$ cat src/rtl/mem_access_unit_pkg.sv
// Shared definitions for the MIPS memory-access stage: size encodings,
// access FSM state type, default wait budget and a misalignment helper.
package mips_pkg;

  localparam logic [1:0] SIZE_BYTE = 2'b00;
  localparam logic [1:0] SIZE_HALF = 2'b01;
  localparam logic [1:0] SIZE_WORD = 2'b10;  // 2'b11 is handled as a word too

  localparam int MAX_WAIT_DEFAULT = 16;

  typedef enum logic [1:0] {
    ST_IDLE = 2'b00,
    ST_BUSY = 2'b01,
    ST_DONE = 2'b10
  } state_t;

  // A byte is always aligned; halves need a[0]=0; words (and size 11) need a[1:0]=00.
  function automatic logic is_misaligned(input logic [1:0] size, input logic [1:0] addr_lo);
    logic mis;
    case (size)
      SIZE_BYTE: mis = 1'b0;
      SIZE_HALF: mis = addr_lo[0];
      default:   mis = |addr_lo;
    endcase
    return mis;
  endfunction

endpackage

$ cat src/rtl/mem_access_unit_if.sv
// Memory-side bus of the access unit. Signal names are seen from the
// access unit: o_* are driven by it, i_* are returned by the memory.
interface mem_access_unit_if #(
  parameter int NB_DATA = 32
);

  logic               o_mem_req;
  logic               o_mem_we;
  logic [NB_DATA-1:0] o_mem_addr;
  logic [NB_DATA-1:0] o_mem_wdata;
  logic [3:0]         o_mem_be;
  logic               i_mem_ready;
  logic [NB_DATA-1:0] i_mem_rdata;

  modport master (
    output o_mem_req, o_mem_we, o_mem_addr, o_mem_wdata, o_mem_be,
    input  i_mem_ready, i_mem_rdata
  );

  modport slave (
    input  o_mem_req, o_mem_we, o_mem_addr, o_mem_wdata, o_mem_be,
    output i_mem_ready, i_mem_rdata
  );

endinterface

$ cat src/rtl/mem_access_unit_align.sv
// load_store_align: purely combinational lane logic. Produces little-endian
// byte enables and replicated store lanes from the low address bits, and
// extracts/extends the addressed lane of a read word.
module load_store_align
  import mips_pkg::*;
#(
  parameter int NB_DATA = 32
) (
  input  logic [1:0]         i_addr_lo,
  input  logic [1:0]         i_size,
  input  logic               i_unsigned,
  input  logic [NB_DATA-1:0] i_store_data,
  input  logic [NB_DATA-1:0] i_rdata,
  output logic [3:0]         o_be,
  output logic [NB_DATA-1:0] o_wdata,
  output logic [NB_DATA-1:0] o_load_data
);

  logic [7:0]  w_byte;
  logic [15:0] w_half;

  // Lane selection for enables, store replication and load extension.
  always_comb begin
    o_be        = 4'b1111;
    o_wdata     = i_store_data;
    o_load_data = i_rdata;
    case (i_addr_lo)
      2'd0:    w_byte = i_rdata[7:0];
      2'd1:    w_byte = i_rdata[15:8];
      2'd2:    w_byte = i_rdata[23:16];
      default: w_byte = i_rdata[31:24];
    endcase
    w_half = i_addr_lo[1] ? i_rdata[31:16] : i_rdata[15:0];
    case (i_size)
      SIZE_BYTE: begin
        o_be        = 4'b0001 << i_addr_lo;
        o_wdata     = {(NB_DATA/8){i_store_data[7:0]}};
        o_load_data = {{(NB_DATA-8){~i_unsigned & w_byte[7]}}, w_byte};
      end
      SIZE_HALF: begin
        o_be        = 4'b0011 << {i_addr_lo[1], 1'b0};
        o_wdata     = {(NB_DATA/16){i_store_data[15:0]}};
        o_load_data = {{(NB_DATA-16){~i_unsigned & w_half[15]}}, w_half};
      end
      default: ;
    endcase
  end

endmodule

$ cat src/rtl/mem_access_unit.sv
// mem_access_unit: MEM-stage load/store sequencer. Stalls the pipeline while
// a request is outstanding on the memory bus, pulses o_done for one cycle when
// the access finishes, and aborts with o_timeout after MAX_WAIT BUSY cycles.
// Optional feature: define MEM_ACCESS_MISALIGN_TRAP_EN to trap misaligned
// halves/words with a one-cycle o_misalign pulse instead of force-aligning them.
module mem_access_unit
  import mips_pkg::*;
#(
  parameter int NB_DATA  = 32,
  parameter int MAX_WAIT = MAX_WAIT_DEFAULT
) (
  input  logic               i_clk,
  input  logic               i_rst,
  input  logic               i_valid,
  input  logic               i_mem_read,
  input  logic               i_mem_write,
  input  logic [1:0]         i_size,
  input  logic               i_unsigned,
  input  logic [NB_DATA-1:0] i_alu_result,
  input  logic [NB_DATA-1:0] i_store_data,
  output logic               o_stall,
  output logic               o_done,
  output logic [NB_DATA-1:0] o_load_data,
  output logic               o_misalign,
  output logic               o_timeout,
  mem_access_unit_if.master  mem_bus
);

  localparam int               CNT_W    = $clog2(MAX_WAIT + 1);
  localparam logic [CNT_W-1:0] CNT_LAST = CNT_W'(MAX_WAIT - 1);

  state_t             r_state;
  state_t             w_state_nxt;
  logic [CNT_W-1:0]   r_cnt;
  logic [NB_DATA-1:0] r_addr;
  logic [1:0]         r_size;
  logic               r_unsigned;
  logic               r_we;
  logic [NB_DATA-1:0] r_wdata;
  logic [3:0]         r_be;
  logic [NB_DATA-1:0] r_load_data;
  logic               r_timeout;

  logic               w_access;
  logic               w_misaligned;
  logic               w_aligned;
  logic               w_start;
  logic               w_timeout_hit;
  logic [NB_DATA-1:0] w_addr;
  logic [1:0]         w_lane_lo;
  logic [1:0]         w_lane_size;
  logic               w_lane_uns;
  logic [3:0]         w_be;
  logic [NB_DATA-1:0] w_wdata;
  logic [NB_DATA-1:0] w_load_ext;

  assign w_access     = i_valid & (i_mem_read | i_mem_write);
  assign w_misaligned = is_misaligned(i_size, i_alu_result[1:0]);

`ifdef MEM_ACCESS_MISALIGN_TRAP_EN
  logic r_misalign;

  assign w_aligned = ~w_misaligned;
  assign w_addr    = i_alu_result;

  // One-cycle trap pulse registered from the offending presentation.
  always_ff @(posedge i_clk or posedge i_rst) begin
    if (i_rst) r_misalign <= 1'b0;
    else       r_misalign <= (r_state == ST_IDLE) & w_access & w_misaligned;
  end

  assign o_misalign = r_misalign;
`else
  // Misaligned halves/words silently drop the offending low address bits.
  assign w_aligned  = 1'b1;
  assign w_addr     = w_misaligned
                      ? {i_alu_result[NB_DATA-1:2],
                         (i_size == SIZE_HALF) ? {i_alu_result[1], 1'b0} : 2'b00}
                      : i_alu_result;
  assign o_misalign = 1'b0;
`endif

  assign w_start       = (r_state == ST_IDLE) & w_access & w_aligned;
  assign w_timeout_hit = (r_cnt == CNT_LAST);

  // Enables/wdata come from the live inputs in IDLE; load extraction uses captured fields.
  assign w_lane_lo   = (r_state == ST_IDLE) ? w_addr[1:0] : r_addr[1:0];
  assign w_lane_size = (r_state == ST_IDLE) ? i_size      : r_size;
  assign w_lane_uns  = (r_state == ST_IDLE) ? i_unsigned  : r_unsigned;

  load_store_align #(.NB_DATA(NB_DATA)) u_align (
    .i_addr_lo    (w_lane_lo),
    .i_size       (w_lane_size),
    .i_unsigned   (w_lane_uns),
    .i_store_data (i_store_data),
    .i_rdata      (mem_bus.i_mem_rdata),
    .o_be         (w_be),
    .o_wdata      (w_wdata),
    .o_load_data  (w_load_ext)
  );

  // FSM state register.
  always_ff @(posedge i_clk or posedge i_rst) begin
    if (i_rst) r_state <= ST_IDLE;
    else       r_state <= w_state_nxt;
  end

  // Next-state logic; a ready response takes priority over the timeout.
  always_comb begin
    w_state_nxt = r_state;
    case (r_state)
      ST_IDLE: if (w_start) w_state_nxt = ST_BUSY;
      ST_BUSY: if (mem_bus.i_mem_ready | w_timeout_hit) w_state_nxt = ST_DONE;
      ST_DONE: w_state_nxt = ST_IDLE;
      default: w_state_nxt = ST_IDLE;
    endcase
  end

  // Request capture, wait counting and completion data.
  always_ff @(posedge i_clk or posedge i_rst) begin
    if (i_rst) begin
      r_cnt       <= '0;
      r_addr      <= '0;
      r_size      <= SIZE_BYTE;
      r_unsigned  <= 1'b0;
      r_we        <= 1'b0;
      r_wdata     <= '0;
      r_be        <= 4'b0000;
      r_load_data <= '0;
      r_timeout   <= 1'b0;
    end else begin
      case (r_state)
        ST_IDLE: if (w_start) begin
          r_cnt      <= '0;
          r_addr     <= w_addr;
          r_size     <= i_size;
          r_unsigned <= i_unsigned;
          r_we       <= i_mem_write;
          r_wdata    <= w_wdata;
          r_be       <= w_be;
          r_timeout  <= 1'b0;
        end
        ST_BUSY: begin
          if (mem_bus.i_mem_ready) begin
            r_load_data <= w_load_ext;
          end else if (w_timeout_hit) begin
            r_load_data <= '0;
            r_timeout   <= 1'b1;
          end else begin
            r_cnt <= r_cnt + 1'b1;
          end
        end
        default: ;
      endcase
    end
  end

  // Stall is forced low during reset so an aborted access releases the pipeline at once.
  assign o_stall     = ~i_rst & (w_start | (r_state == ST_BUSY));
  assign o_done      = (r_state == ST_DONE);
  assign o_timeout   = (r_state == ST_DONE) & r_timeout;
  assign o_load_data = r_load_data;

  assign mem_bus.o_mem_req   = (r_state == ST_BUSY);
  assign mem_bus.o_mem_we    = (r_state == ST_BUSY) & r_we;
  assign mem_bus.o_mem_addr  = {r_addr[NB_DATA-1:2], 2'b00};
  assign mem_bus.o_mem_wdata = r_wdata;
  assign mem_bus.o_mem_be    = r_be;

endmodule

$ cat src/flat_wrapper.sv
// flat-port wrapper written by rule: the top's interface ports become plain ports
module mem_access_unit_flat import mips_pkg::*;
#(
  parameter int NB_DATA  = 32,
  parameter int MAX_WAIT = MAX_WAIT_DEFAULT
)
  (i_clk, i_rst, i_valid, i_mem_read, i_mem_write, i_size, i_unsigned, i_alu_result, i_store_data, o_stall, o_done, o_load_data, o_misalign, o_timeout, mem_bus_o_mem_req, mem_bus_o_mem_we, mem_bus_o_mem_addr, mem_bus_o_mem_wdata, mem_bus_o_mem_be, mem_bus_i_mem_ready, mem_bus_i_mem_rdata);
  mem_access_unit_if #(.NB_DATA(NB_DATA)) mem_bus_i ();
  input  logic i_clk;
  input  logic i_rst;
  input  logic i_valid;
  input  logic i_mem_read;
  input  logic i_mem_write;
  input  logic [1:0] i_size;
  input  logic i_unsigned;
  input  logic [NB_DATA-1:0] i_alu_result;
  input  logic [NB_DATA-1:0] i_store_data;
  output logic o_stall;
  output logic o_done;
  output logic [NB_DATA-1:0] o_load_data;
  output logic o_misalign;
  output logic o_timeout;
  output wire logic [$bits(mem_bus_i.o_mem_req)-1:0] mem_bus_o_mem_req;
  output wire logic [$bits(mem_bus_i.o_mem_we)-1:0] mem_bus_o_mem_we;
  output wire logic [$bits(mem_bus_i.o_mem_addr)-1:0] mem_bus_o_mem_addr;
  output wire logic [$bits(mem_bus_i.o_mem_wdata)-1:0] mem_bus_o_mem_wdata;
  output wire logic [$bits(mem_bus_i.o_mem_be)-1:0] mem_bus_o_mem_be;
  input wire logic [$bits(mem_bus_i.i_mem_ready)-1:0] mem_bus_i_mem_ready;
  input wire logic [$bits(mem_bus_i.i_mem_rdata)-1:0] mem_bus_i_mem_rdata;
  assign mem_bus_o_mem_req = mem_bus_i.o_mem_req;
  assign mem_bus_o_mem_we = mem_bus_i.o_mem_we;
  assign mem_bus_o_mem_addr = mem_bus_i.o_mem_addr;
  assign mem_bus_o_mem_wdata = mem_bus_i.o_mem_wdata;
  assign mem_bus_o_mem_be = mem_bus_i.o_mem_be;
  assign mem_bus_i.i_mem_ready = mem_bus_i_mem_ready;
  assign mem_bus_i.i_mem_rdata = mem_bus_i_mem_rdata;
  mem_access_unit #(.NB_DATA(NB_DATA), .MAX_WAIT(MAX_WAIT)) u_core (.i_clk(i_clk), .i_rst(i_rst), .i_valid(i_valid), .i_mem_read(i_mem_read), .i_mem_write(i_mem_write), .i_size(i_size), .i_unsigned(i_unsigned), .i_alu_result(i_alu_result), .i_store_data(i_store_data), .o_stall(o_stall), .o_done(o_done), .o_load_data(o_load_data), .o_misalign(o_misalign), .o_timeout(o_timeout), .mem_bus(mem_bus_i));
endmodule
$ cat config.mk
export PLATFORM = ihp-sg13g2
export DESIGN_NAME = mem_access_unit_flat
export DESIGN_NICKNAME = d
export VERILOG_FILES = /design/src/rtl/mem_access_unit_pkg.sv /design/src/rtl/mem_access_unit_if.sv /design/src/rtl/mem_access_unit_align.sv /design/src/rtl/mem_access_unit.sv /design/src/flat_wrapper.sv
export SDC_FILE = /design/constraint.sdc
export NUM_CORES = 1
export LEC_CHECK = 0
export ABC_AREA = 1
export BUFFER_PORTS_ARGS = -buffer_cell sg13g2_buf_2
export CAP_MARGIN = 30
export CORE_ASPECT_RATIO = 1.5
export CORE_MARGIN = 22
export CORE_UTILIZATION = 56
export CTS_CLUSTER_DIAMETER = 40
export DETAILED_ROUTE_END_ITERATION = 16
export PLACE_DENSITY = 0.88
export SLEW_MARGIN = 20
export SYNTH_ARGS = -nofsm -noshare
export SYNTH_HDL_FRONTEND = slang
export SYNTH_HIERARCHICAL = 1
export SYNTH_SLANG_ARGS = --single-unit
$ cat constraint.sdc
create_clock -name i_clk -period 6.4 [get_ports i_clk]
set_clock_uncertainty 0.15 [all_clocks]
set_input_delay 1.28 -clock i_clk [delete_from_list [all_inputs] [get_ports i_clk]]
set_output_delay 1.28 -clock i_clk [all_outputs]
set_load 0.05 [all_outputs]
==> flow_metrics.env, run 1 <==
export IMPL_outcome="complete, but fails checks"
export IMPL_violations="max-fanout violations"
export IMPL_grt_util_all_layers_pct=10.03
export IMPL_htreeDepth=4
export IMPL_critical_path_required_ns=4.97
export IMPL_cp_data_arrival_time_ns=1.80
export IMPL_syn_instance_count=620
export IMPL_post_dp_hpwl_um=20480
export IMPL_hold_viol=0
export IMPL_route_antenna_remaining_nets=0
export IMPL_totalWireLength_um=24260
export IMPL_clock_latency_ns=0.29
export IMPL_antenna_diode_count=0
export IMPL_fmaxAchievable_mhz=309.7
export IMPL_cts_max_path_bufs=2
export IMPL_vias_in_the_first_global_route=4833
export IMPL_nets=940
export IMPL_yosysTopAreaCell="sg13g2_dfrbpq_1"
export IMPL_ys_seq_elements=112
export IMPL_crit_path_frequent_cell="sg13g2_buf_2"
export IMPL_mostFrequentLayoutCells="sg13g2_buf_2, sg13g2_nand2_1, sg13g2_dfrbpq_1"
export IMPL_rows=43
export IMPL_synth_top_area_share_pct=53.75
export IMPL_clk_transition_reported_paths_ns=0.03
export IMPL_design_die_area_mm2=0.03229
export IMPL_max_cap_violations=0
export IMPL_worst_max_slew_margin_expressed_relative_to_the_limit_pct=82.47
export IMPL_critical_path_cell_chain="buf_2 > nor2_1 > nor2b_1 > nand2_1 > a21oi_1 > buf_2"
export IMPL_power_ir_vdd_worst_mv=8.226
export IMPL_pre_cts_slack_ns=3.136
export IMPL_post_synth_main_area_contributors="sg13g2_dfrbpq_1, sg13g2_mux2_1, sg13g2_nand2_1"
export IMPL_cts_hold_buf=0
export IMPL_syn_to_final_growth_pct=24.25
export IMPL_number_of_cells_on_the_critical_path=6
export IMPL_multiInputGateArea_mm2=0.003749
export IMPL_rr_worst_depth=15
export IMPL_synth_cell_types=24
export IMPL_setup_repair_after_global_routing_missed_its_margin="false"
export IMPL_io_pin_count=211
export IMPL_grt_overflow=0
export IMPL_die_x_um=154.2
export IMPL_number_of_gates_resized_after_cts=0
export IMPL_detailed_route_via_count=4967
export IMPL_power_sequential_fraction_pct=46.0
export IMPL_synth_yosys_warnings=5
export IMPL_layout_cells_most_common="sg13g2_buf_2"
export IMPL_worstSetupEndpointType="primary output"
export IMPL_cts_sinks=112
export IMPL_drc_errors=0
export IMPL_yosysSeqAreaShare_pct=53.75
export IMPL_finalHoldWorstSlack_ns=0.1386
export IMPL_cp_slowest_stage_delay_ns=0.16
export IMPL_finalSetupViolations=0
export IMPL_initial_util_pct=57.13
export IMPL_initial_detailed_routing_violation_count=426
export IMPL_startpoint="i_mem_write"
export IMPL_coreArea_mm2=0.01787
export IMPL_wl_per_cell_um=29.12
export IMPL_setup_tns_ns=0
export IMPL_slew_viol_final=0
export IMPL_final_setup_worst_slack_ns=3.171
export IMPL_post_route_period_util_pct=50.46
export IMPL_critPathMaxFanout=5
export IMPL_worst_path_buf_inv=2
export IMPL_sw_frac_of_total_pct=33.73
export IMPL_ff2ff_setup_slack_ns=3.96
export IMPL_tapCellCount=0
export IMPL_globalplace_congestion=0.6109
export IMPL_power_switching_uw=1045
export IMPL_grt_max_degree=17
export IMPL_port_buffers=207
export IMPL_cts_made_buffers=17
export IMPL_drive_above_1_share_pct=28.09
export IMPL_cts_root_buf="sg13g2_buf_8"
export IMPL_timing_critical_path_max_delay_family="buffers and inverters"
export IMPL_cellPowerDensity_mw_per_mm2=244.4
export IMPL_crit_path_start_kind="input port"
export IMPL_clockPowerShare_pct=18.0
export IMPL_combPwrFrac_pct=36.0
export IMPL_worst_hold_path_type="reg2reg"
export IMPL_detail_route_first_pass_iterations=5
export IMPL_min_period_ns=3.229
export IMPL_drt_vias_per_instance=5.963
export IMPL_synthesis_area_per_instance_um2=16.46
export IMPL_critical_path_slowest_cell="sg13g2_buf_2"
export IMPL_seq_area_mm2=0.005487
export IMPL_die_height_um=209.4
export IMPL_grt_antenna_before_repair=0
export IMPL_n_fill_cell=847
export IMPL_timing_rr_start="u_core/r_state[0]"
export IMPL_cell_area_synth_mm2=0.01021
export IMPL_worstSetupEndpoint="o_stall"
export IMPL_worst_r2r_endpoint="u_core/o_load_data[21]"
export IMPL_wire_length_of_the_first_global_routing_pass_um=35510
export IMPL_min_from="u_core/o_load_data[20]"
export IMPL_p_int_uw=2054
export IMPL_worstMarginPinSlew_ns=0.4394
export IMPL_cts_repair_timing_setup_buffer_count=0
export IMPL_tritoncts="built"
export IMPL_path_class="in2out"
export IMPL_number_of_max_fanout_violations_in_the_final_report=1
export IMPL_p_leak_uw=0.4150
cells in the mapped netlist:
cell / number
sg13g2_nor4_1: 1
sg13g2_nand3_1: 50
sg13g2_buf_4: 5
sg13g2_buf_1: 51
sg13g2_nor2_1: 14
sg13g2_o21ai_1: 57
sg13g2_and2_1: 1
sg13g2_nor2b_2: 1
sg13g2_nor2b_1: 4
sg13g2_inv_1: 72
sg13g2_nand2b_1: 2
sg13g2_nand2_1: 139
sg13g2_a21oi_1: 8
sg13g2_and3_1: 1
sg13g2_nand4_1: 1
sg13g2_tielo: 1
sg13g2_mux2_1: 75
sg13g2_nand2_2: 6
sg13g2_inv_2: 1
sg13g2_nor2_2: 2
sg13g2_buf_8: 1
sg13g2_nor3_1: 4
sg13g2_dfrbpq_1: 112
sg13g2_buf_2: 11
worst min-delay path by stage:
stage	to	cells past startpoint
5_1_grt	u_core/o_load_data[20]	2
6_report	u_core/o_load_data[20]	2
3_5_place_dp	u_core/o_load_data[5]	2
3_3_place_gp	u_core/r_size[1]	2
4_1_cts	u_core/o_load_data[10]	2
2_1_floorplan	u_core/r_size[0]	2
worst min-delay path: stages, from the launching register on:
cell,delay [ns]
sg13g2_dfrbpq_1,0.17
sg13g2_nand2_1,0.04
sg13g2_o21ai_1,0.04
flip-flops by register name (all words and copies together) (netlist names):
signal	flops
u_core/r_state	2
u_core/o_load_data	32
u_core/r_timeout	1
u_core/r_unsigned	1
u_core/mem_bus.o_mem_be	4
u_core/r_addr	32
u_core/r_size	2
u_core/mem_bus.o_mem_wdata	32
u_core/r_cnt	5
u_core/r_we	1
final cells by class:
| type | count | share of cell area, % |
|---|---|---|
| clock buffers | 17 | 5.908 |
| inverters | 73 | 3.147 |
| flip-flops and latches | 112 | 43.26 |
| tie cells | 3 | 0.1717 |
| repair buffers | 262 | 17.95 |
| multi-input cells | 366 | 29.56 |
logic make-up (layout without fill, tap and decap cells):
kind of cell    count (synthesis)  in the layout  share of synthesized area, %
simple gates                  226            226                         17.61
mux                            75             75                         13.33
flops                         112            112                         53.75
other cells                     1              3                       0.07110
compound gates                 65             65                         5.777
buf+inv                       141            352                         9.456
metal layers:
metal | vias up | global-route usage [%] | wire length [µm]
Metal1 | 2478 | - | -
Metal3 | 197 | 14.36 | 10050
Metal5 | - | 0 | 25
Metal2 | 2289 | 26.64 | 12840
Metal4 | 3 | 0.5182 | 1344
per-stage QoR:
stage	area, µm²	util [%]	power, µW	std cells
4_1_cts	12680	70.99	3118	833
3_5_place_dp	11930	66.79	2554	816
3_3_place_gp	11930	66.79	2524	816
6_report	12680	70.99	3100	833
5_1_grt	12680	70.99	3219	833
2_1_floorplan	10220	-	2221	622
power by group through the flow:
stage	Sequential, µW	Clock (µW)	Combinational, µW
final	1430	558	1110
after floorplan	1740	0	483
after CTS	1430	565	1120
after detailed placement	1440	0	1120
after global routing	1450	586	1180
after global placement	1420	0	1100
(Power assumes the default switching activity.)
==> run 2: changes to the inputs <==
--- a/config.mk
+++ b/config.mk
@@ -10,10 +10,10 @@
 export CAP_MARGIN = 30
 export CORE_ASPECT_RATIO = 1.5
 export CORE_MARGIN = 22
-export CORE_UTILIZATION = 56
+export CORE_UTILIZATION = 52
 export CTS_CLUSTER_DIAMETER = 40
 export DETAILED_ROUTE_END_ITERATION = 16
-export PLACE_DENSITY = 0.88
+export PLACE_DENSITY = 0.83
 export SLEW_MARGIN = 20
 export SYNTH_ARGS = -nofsm -noshare
 export SYNTH_HDL_FRONTEND = slang
==> constraint.sdc (replaced) <==
create_clock -name i_clk -period 3.27 [get_ports i_clk]
set_clock_uncertainty 0.15 [all_clocks]
set_input_delay 0.654 -clock i_clk [delete_from_list [all_inputs] [get_ports i_clk]]
set_output_delay 0.654 -clock i_clk [all_outputs]
set_load 0.05 [all_outputs]
==> run 2 against run 1 <==
The run still ends with max-fanout violations unresolved. Critical path depth is 7 higher. Sequential share of layout area barely moved. Setup slack got worse by 2.2 ns. Count of clock-buffer cells in the layout unchanged. Hold slack worse by 0.0011 ns. Clock power up 97%. Final area shrank 0.10%. Cell count down 0.24%. Core utilization decreased by 5.8 points. Register-to-register slack got worse by 3.0 ns. Critical path type is now reg2reg.
==> flow_metrics.env, run 2 (synthesized netlist as in run 1, its figures left out) <==
export IMPL_cts_sinks=112
export IMPL_multiInputGateArea_mm2=0.003749
export IMPL_violations="max-fanout violations"
export IMPL_antenna_diode_count=0
export IMPL_outcome="complete, but fails checks"
export IMPL_cp_slowest_stage_delay_ns=0.33
export IMPL_layout_core_utilization_pct=65.20
export IMPL_drive_above_1_share_pct=28.28
export IMPL_finalSetupViolations=0
export IMPL_grt_util_all_layers_pct=9.486
export IMPL_totalWireLength_um=24300
export IMPL_tapCellCount=0
export IMPL_grt_max_degree=17
export IMPL_nets=938
export IMPL_hold_path_endpoint="u_core/o_load_data[6]"
export IMPL_grt_overflow=0
export IMPL_detail_route_first_pass_iterations=4
export IMPL_number_of_gates_resized_after_cts=0
export IMPL_port_buffers=207
export IMPL_power_ir_vdd_worst_mv=9.266
export IMPL_cts_root_buf="sg13g2_buf_8"
export IMPL_critPathMaxFanout=8
export IMPL_worst_max_slew_margin_expressed_relative_to_the_limit_pct=81.96
export IMPL_startpoint="u_core/r_state[0]"
export IMPL_io_pin_count=211
export IMPL_critical_path_required_ns=3.28
export IMPL_clk_transition_reported_paths_ns=0.03
export IMPL_cp_data_arrival_time_ns=2.31
export IMPL_cts_max_path_bufs=2
export IMPL_slew_viol_final=0
export IMPL_layout_cells_most_common="sg13g2_buf_2"
export IMPL_initial_util_pct=52.53
export IMPL_design_area_mm2=0.01267
export IMPL_coreArea_mm2=0.01943
export IMPL_mostFrequentLayoutCells="sg13g2_buf_2, sg13g2_nand2_1, sg13g2_dfrbpq_1"
export IMPL_totalPowerFinal_uw=6070
export IMPL_worstMarginPinSlew_ns=0.4525
export IMPL_setup_repair_after_global_routing_missed_its_margin="false"
export IMPL_syn_to_final_growth_pct=24.12
export IMPL_metal3_wirelength_um=9938
export IMPL_critical_path_slowest_cell="sg13g2_o21ai_1"
export IMPL_clock_latency_ns=0.30
export IMPL_vias_in_the_first_global_route=4945
export IMPL_ff2ff_setup_slack_ns=0.98
export IMPL_timing_rr_start="u_core/r_state[0]"
export IMPL_max_cap_violations=0
export IMPL_critical_path_cell_chain="nor2_1 > buf_1 > o21ai_1 > nand2_1 > nor2_1 > nor2_1 > nand2_1 > nand3_1 > buf_1 > buf_1 > nand3_1 > inv_1 > o21ai_1"
export IMPL_drc_errors=0
export IMPL_crit_path_start_kind="flop"
export IMPL_min_period_ns=2.294
export IMPL_post_dp_hpwl_um=20630
export IMPL_worst_path_buf_inv=4
export IMPL_drt_vias_per_instance=5.928
export IMPL_globalplace_congestion=0.6159
export IMPL_rr_worst_depth=13
export IMPL_p_leak_uw=0.5170
export IMPL_grt_antenna_before_repair=0
export IMPL_wl_per_cell_um=29.24
export IMPL_hold_viol=0
export IMPL_detailed_route_via_count=4926
export IMPL_min_from="u_core/o_load_data[6]"
export IMPL_cts_made_buffers=17
export IMPL_worstSetupEndpointType="flop"
export IMPL_design_die_area_mm2=0.03415
export IMPL_worst_hold_path_type="reg2reg"
export IMPL_dr_wl_metal4_um=1408
export IMPL_hold_depth=2
export IMPL_fmaxAchievable_mhz=435.9
export IMPL_setup_tns_ns=0
export IMPL_timing_critical_path_max_delay_family="simple AND/OR/NAND/NOR gates"
export IMPL_number_of_max_fanout_violations_in_the_final_report=1
export IMPL_wire_length_of_the_first_global_routing_pass_um=35610
export IMPL_worst_r2r_endpoint="u_core/o_load_data[29]"
export IMPL_n_fill_cell=953
export IMPL_tritoncts="built"
export IMPL_placed_cell_area_mm2=0.01192
export IMPL_initial_detailed_routing_violation_count=323
export IMPL_die_x_um=158.4
export IMPL_wl_metal2_um=12950
export IMPL_finalHoldWorstSlack_ns=0.1374
export IMPL_cts_repair_timing_setup_buffer_count=0
export IMPL_htreeDepth=4
export IMPL_cellPowerDensity_mw_per_mm2=479.1
export IMPL_route_antenna_remaining_nets=0
export IMPL_post_route_period_util_pct=70.15
export IMPL_rows=45
export IMPL_cts_hold_buf=0
export IMPL_seq_area_mm2=0.005487
export IMPL_path_class="reg2reg"
export IMPL_die_height_um=215.6
[run 2: cell count changes in the layout (fill, tap and decap cells not counted), sizes merged]
cell	change
buf	-2
[run 2: final cells by class]
| class | instances | share of cell area, % |
|---|---|---|
| Timing Repair Buffer | 260 | 17.87 |
| Sequential cell | 112 | 43.31 |
| Inverter | 73 | 3.150 |
| Clock buffer | 17 | 5.914 |
| Tie cell | 3 | 0.1718 |
| Multi-Input combinational cell | 366 | 29.59 |
[run 2: report_power, final]
group / switching (µW) / internal, µW
clock network: 366 / 732
registers: 194 / 2600
logic: 1490 / 686
total: 2050 / 4020
[run 2: worst max path at each step]
stage | endpoint | slack, ns | depth (start not counted)
detailed placement | u_core/o_load_data[27] | 0.76 | 15
CTS | u_core/o_load_data[29] | 1.02 | 14
global placement | u_core/o_load_data[19] | 0.86 | 15
global route | u_core/o_load_data[29] | 0.79 | 14
floorplan | u_core/mem_bus.o_mem_be[0] | 0.34 | 1
finish | u_core/o_load_data[29] | 0.98 | 13
[run 2: stage by stage]
stage	cells	setup slack (ns)
global route	831	0.7864
finish	831	0.9761
floorplan	622	0.3362
detailed placement	814	0.7579
CTS	831	1.019
global placement	814	0.8586
[run 2: routing by layer]
layer	GRT usage, %	share of wire (%)	vias up
Metal5	0	0.0041	-
Metal4	0.8785	5.8	2
Metal3	13.34	41	202
Metal2	25.60	53	2258
Metal1	-	-	2464
[run 2: worst register-to-register path: cells and delay by family (launching register included)]
family	cells	stage delay (ns)
AOI/OAI and AO/OA	2	0.42
and+or+nand+nor	7	0.81
buffers and inverters	4	0.56
DFF	1	0.21
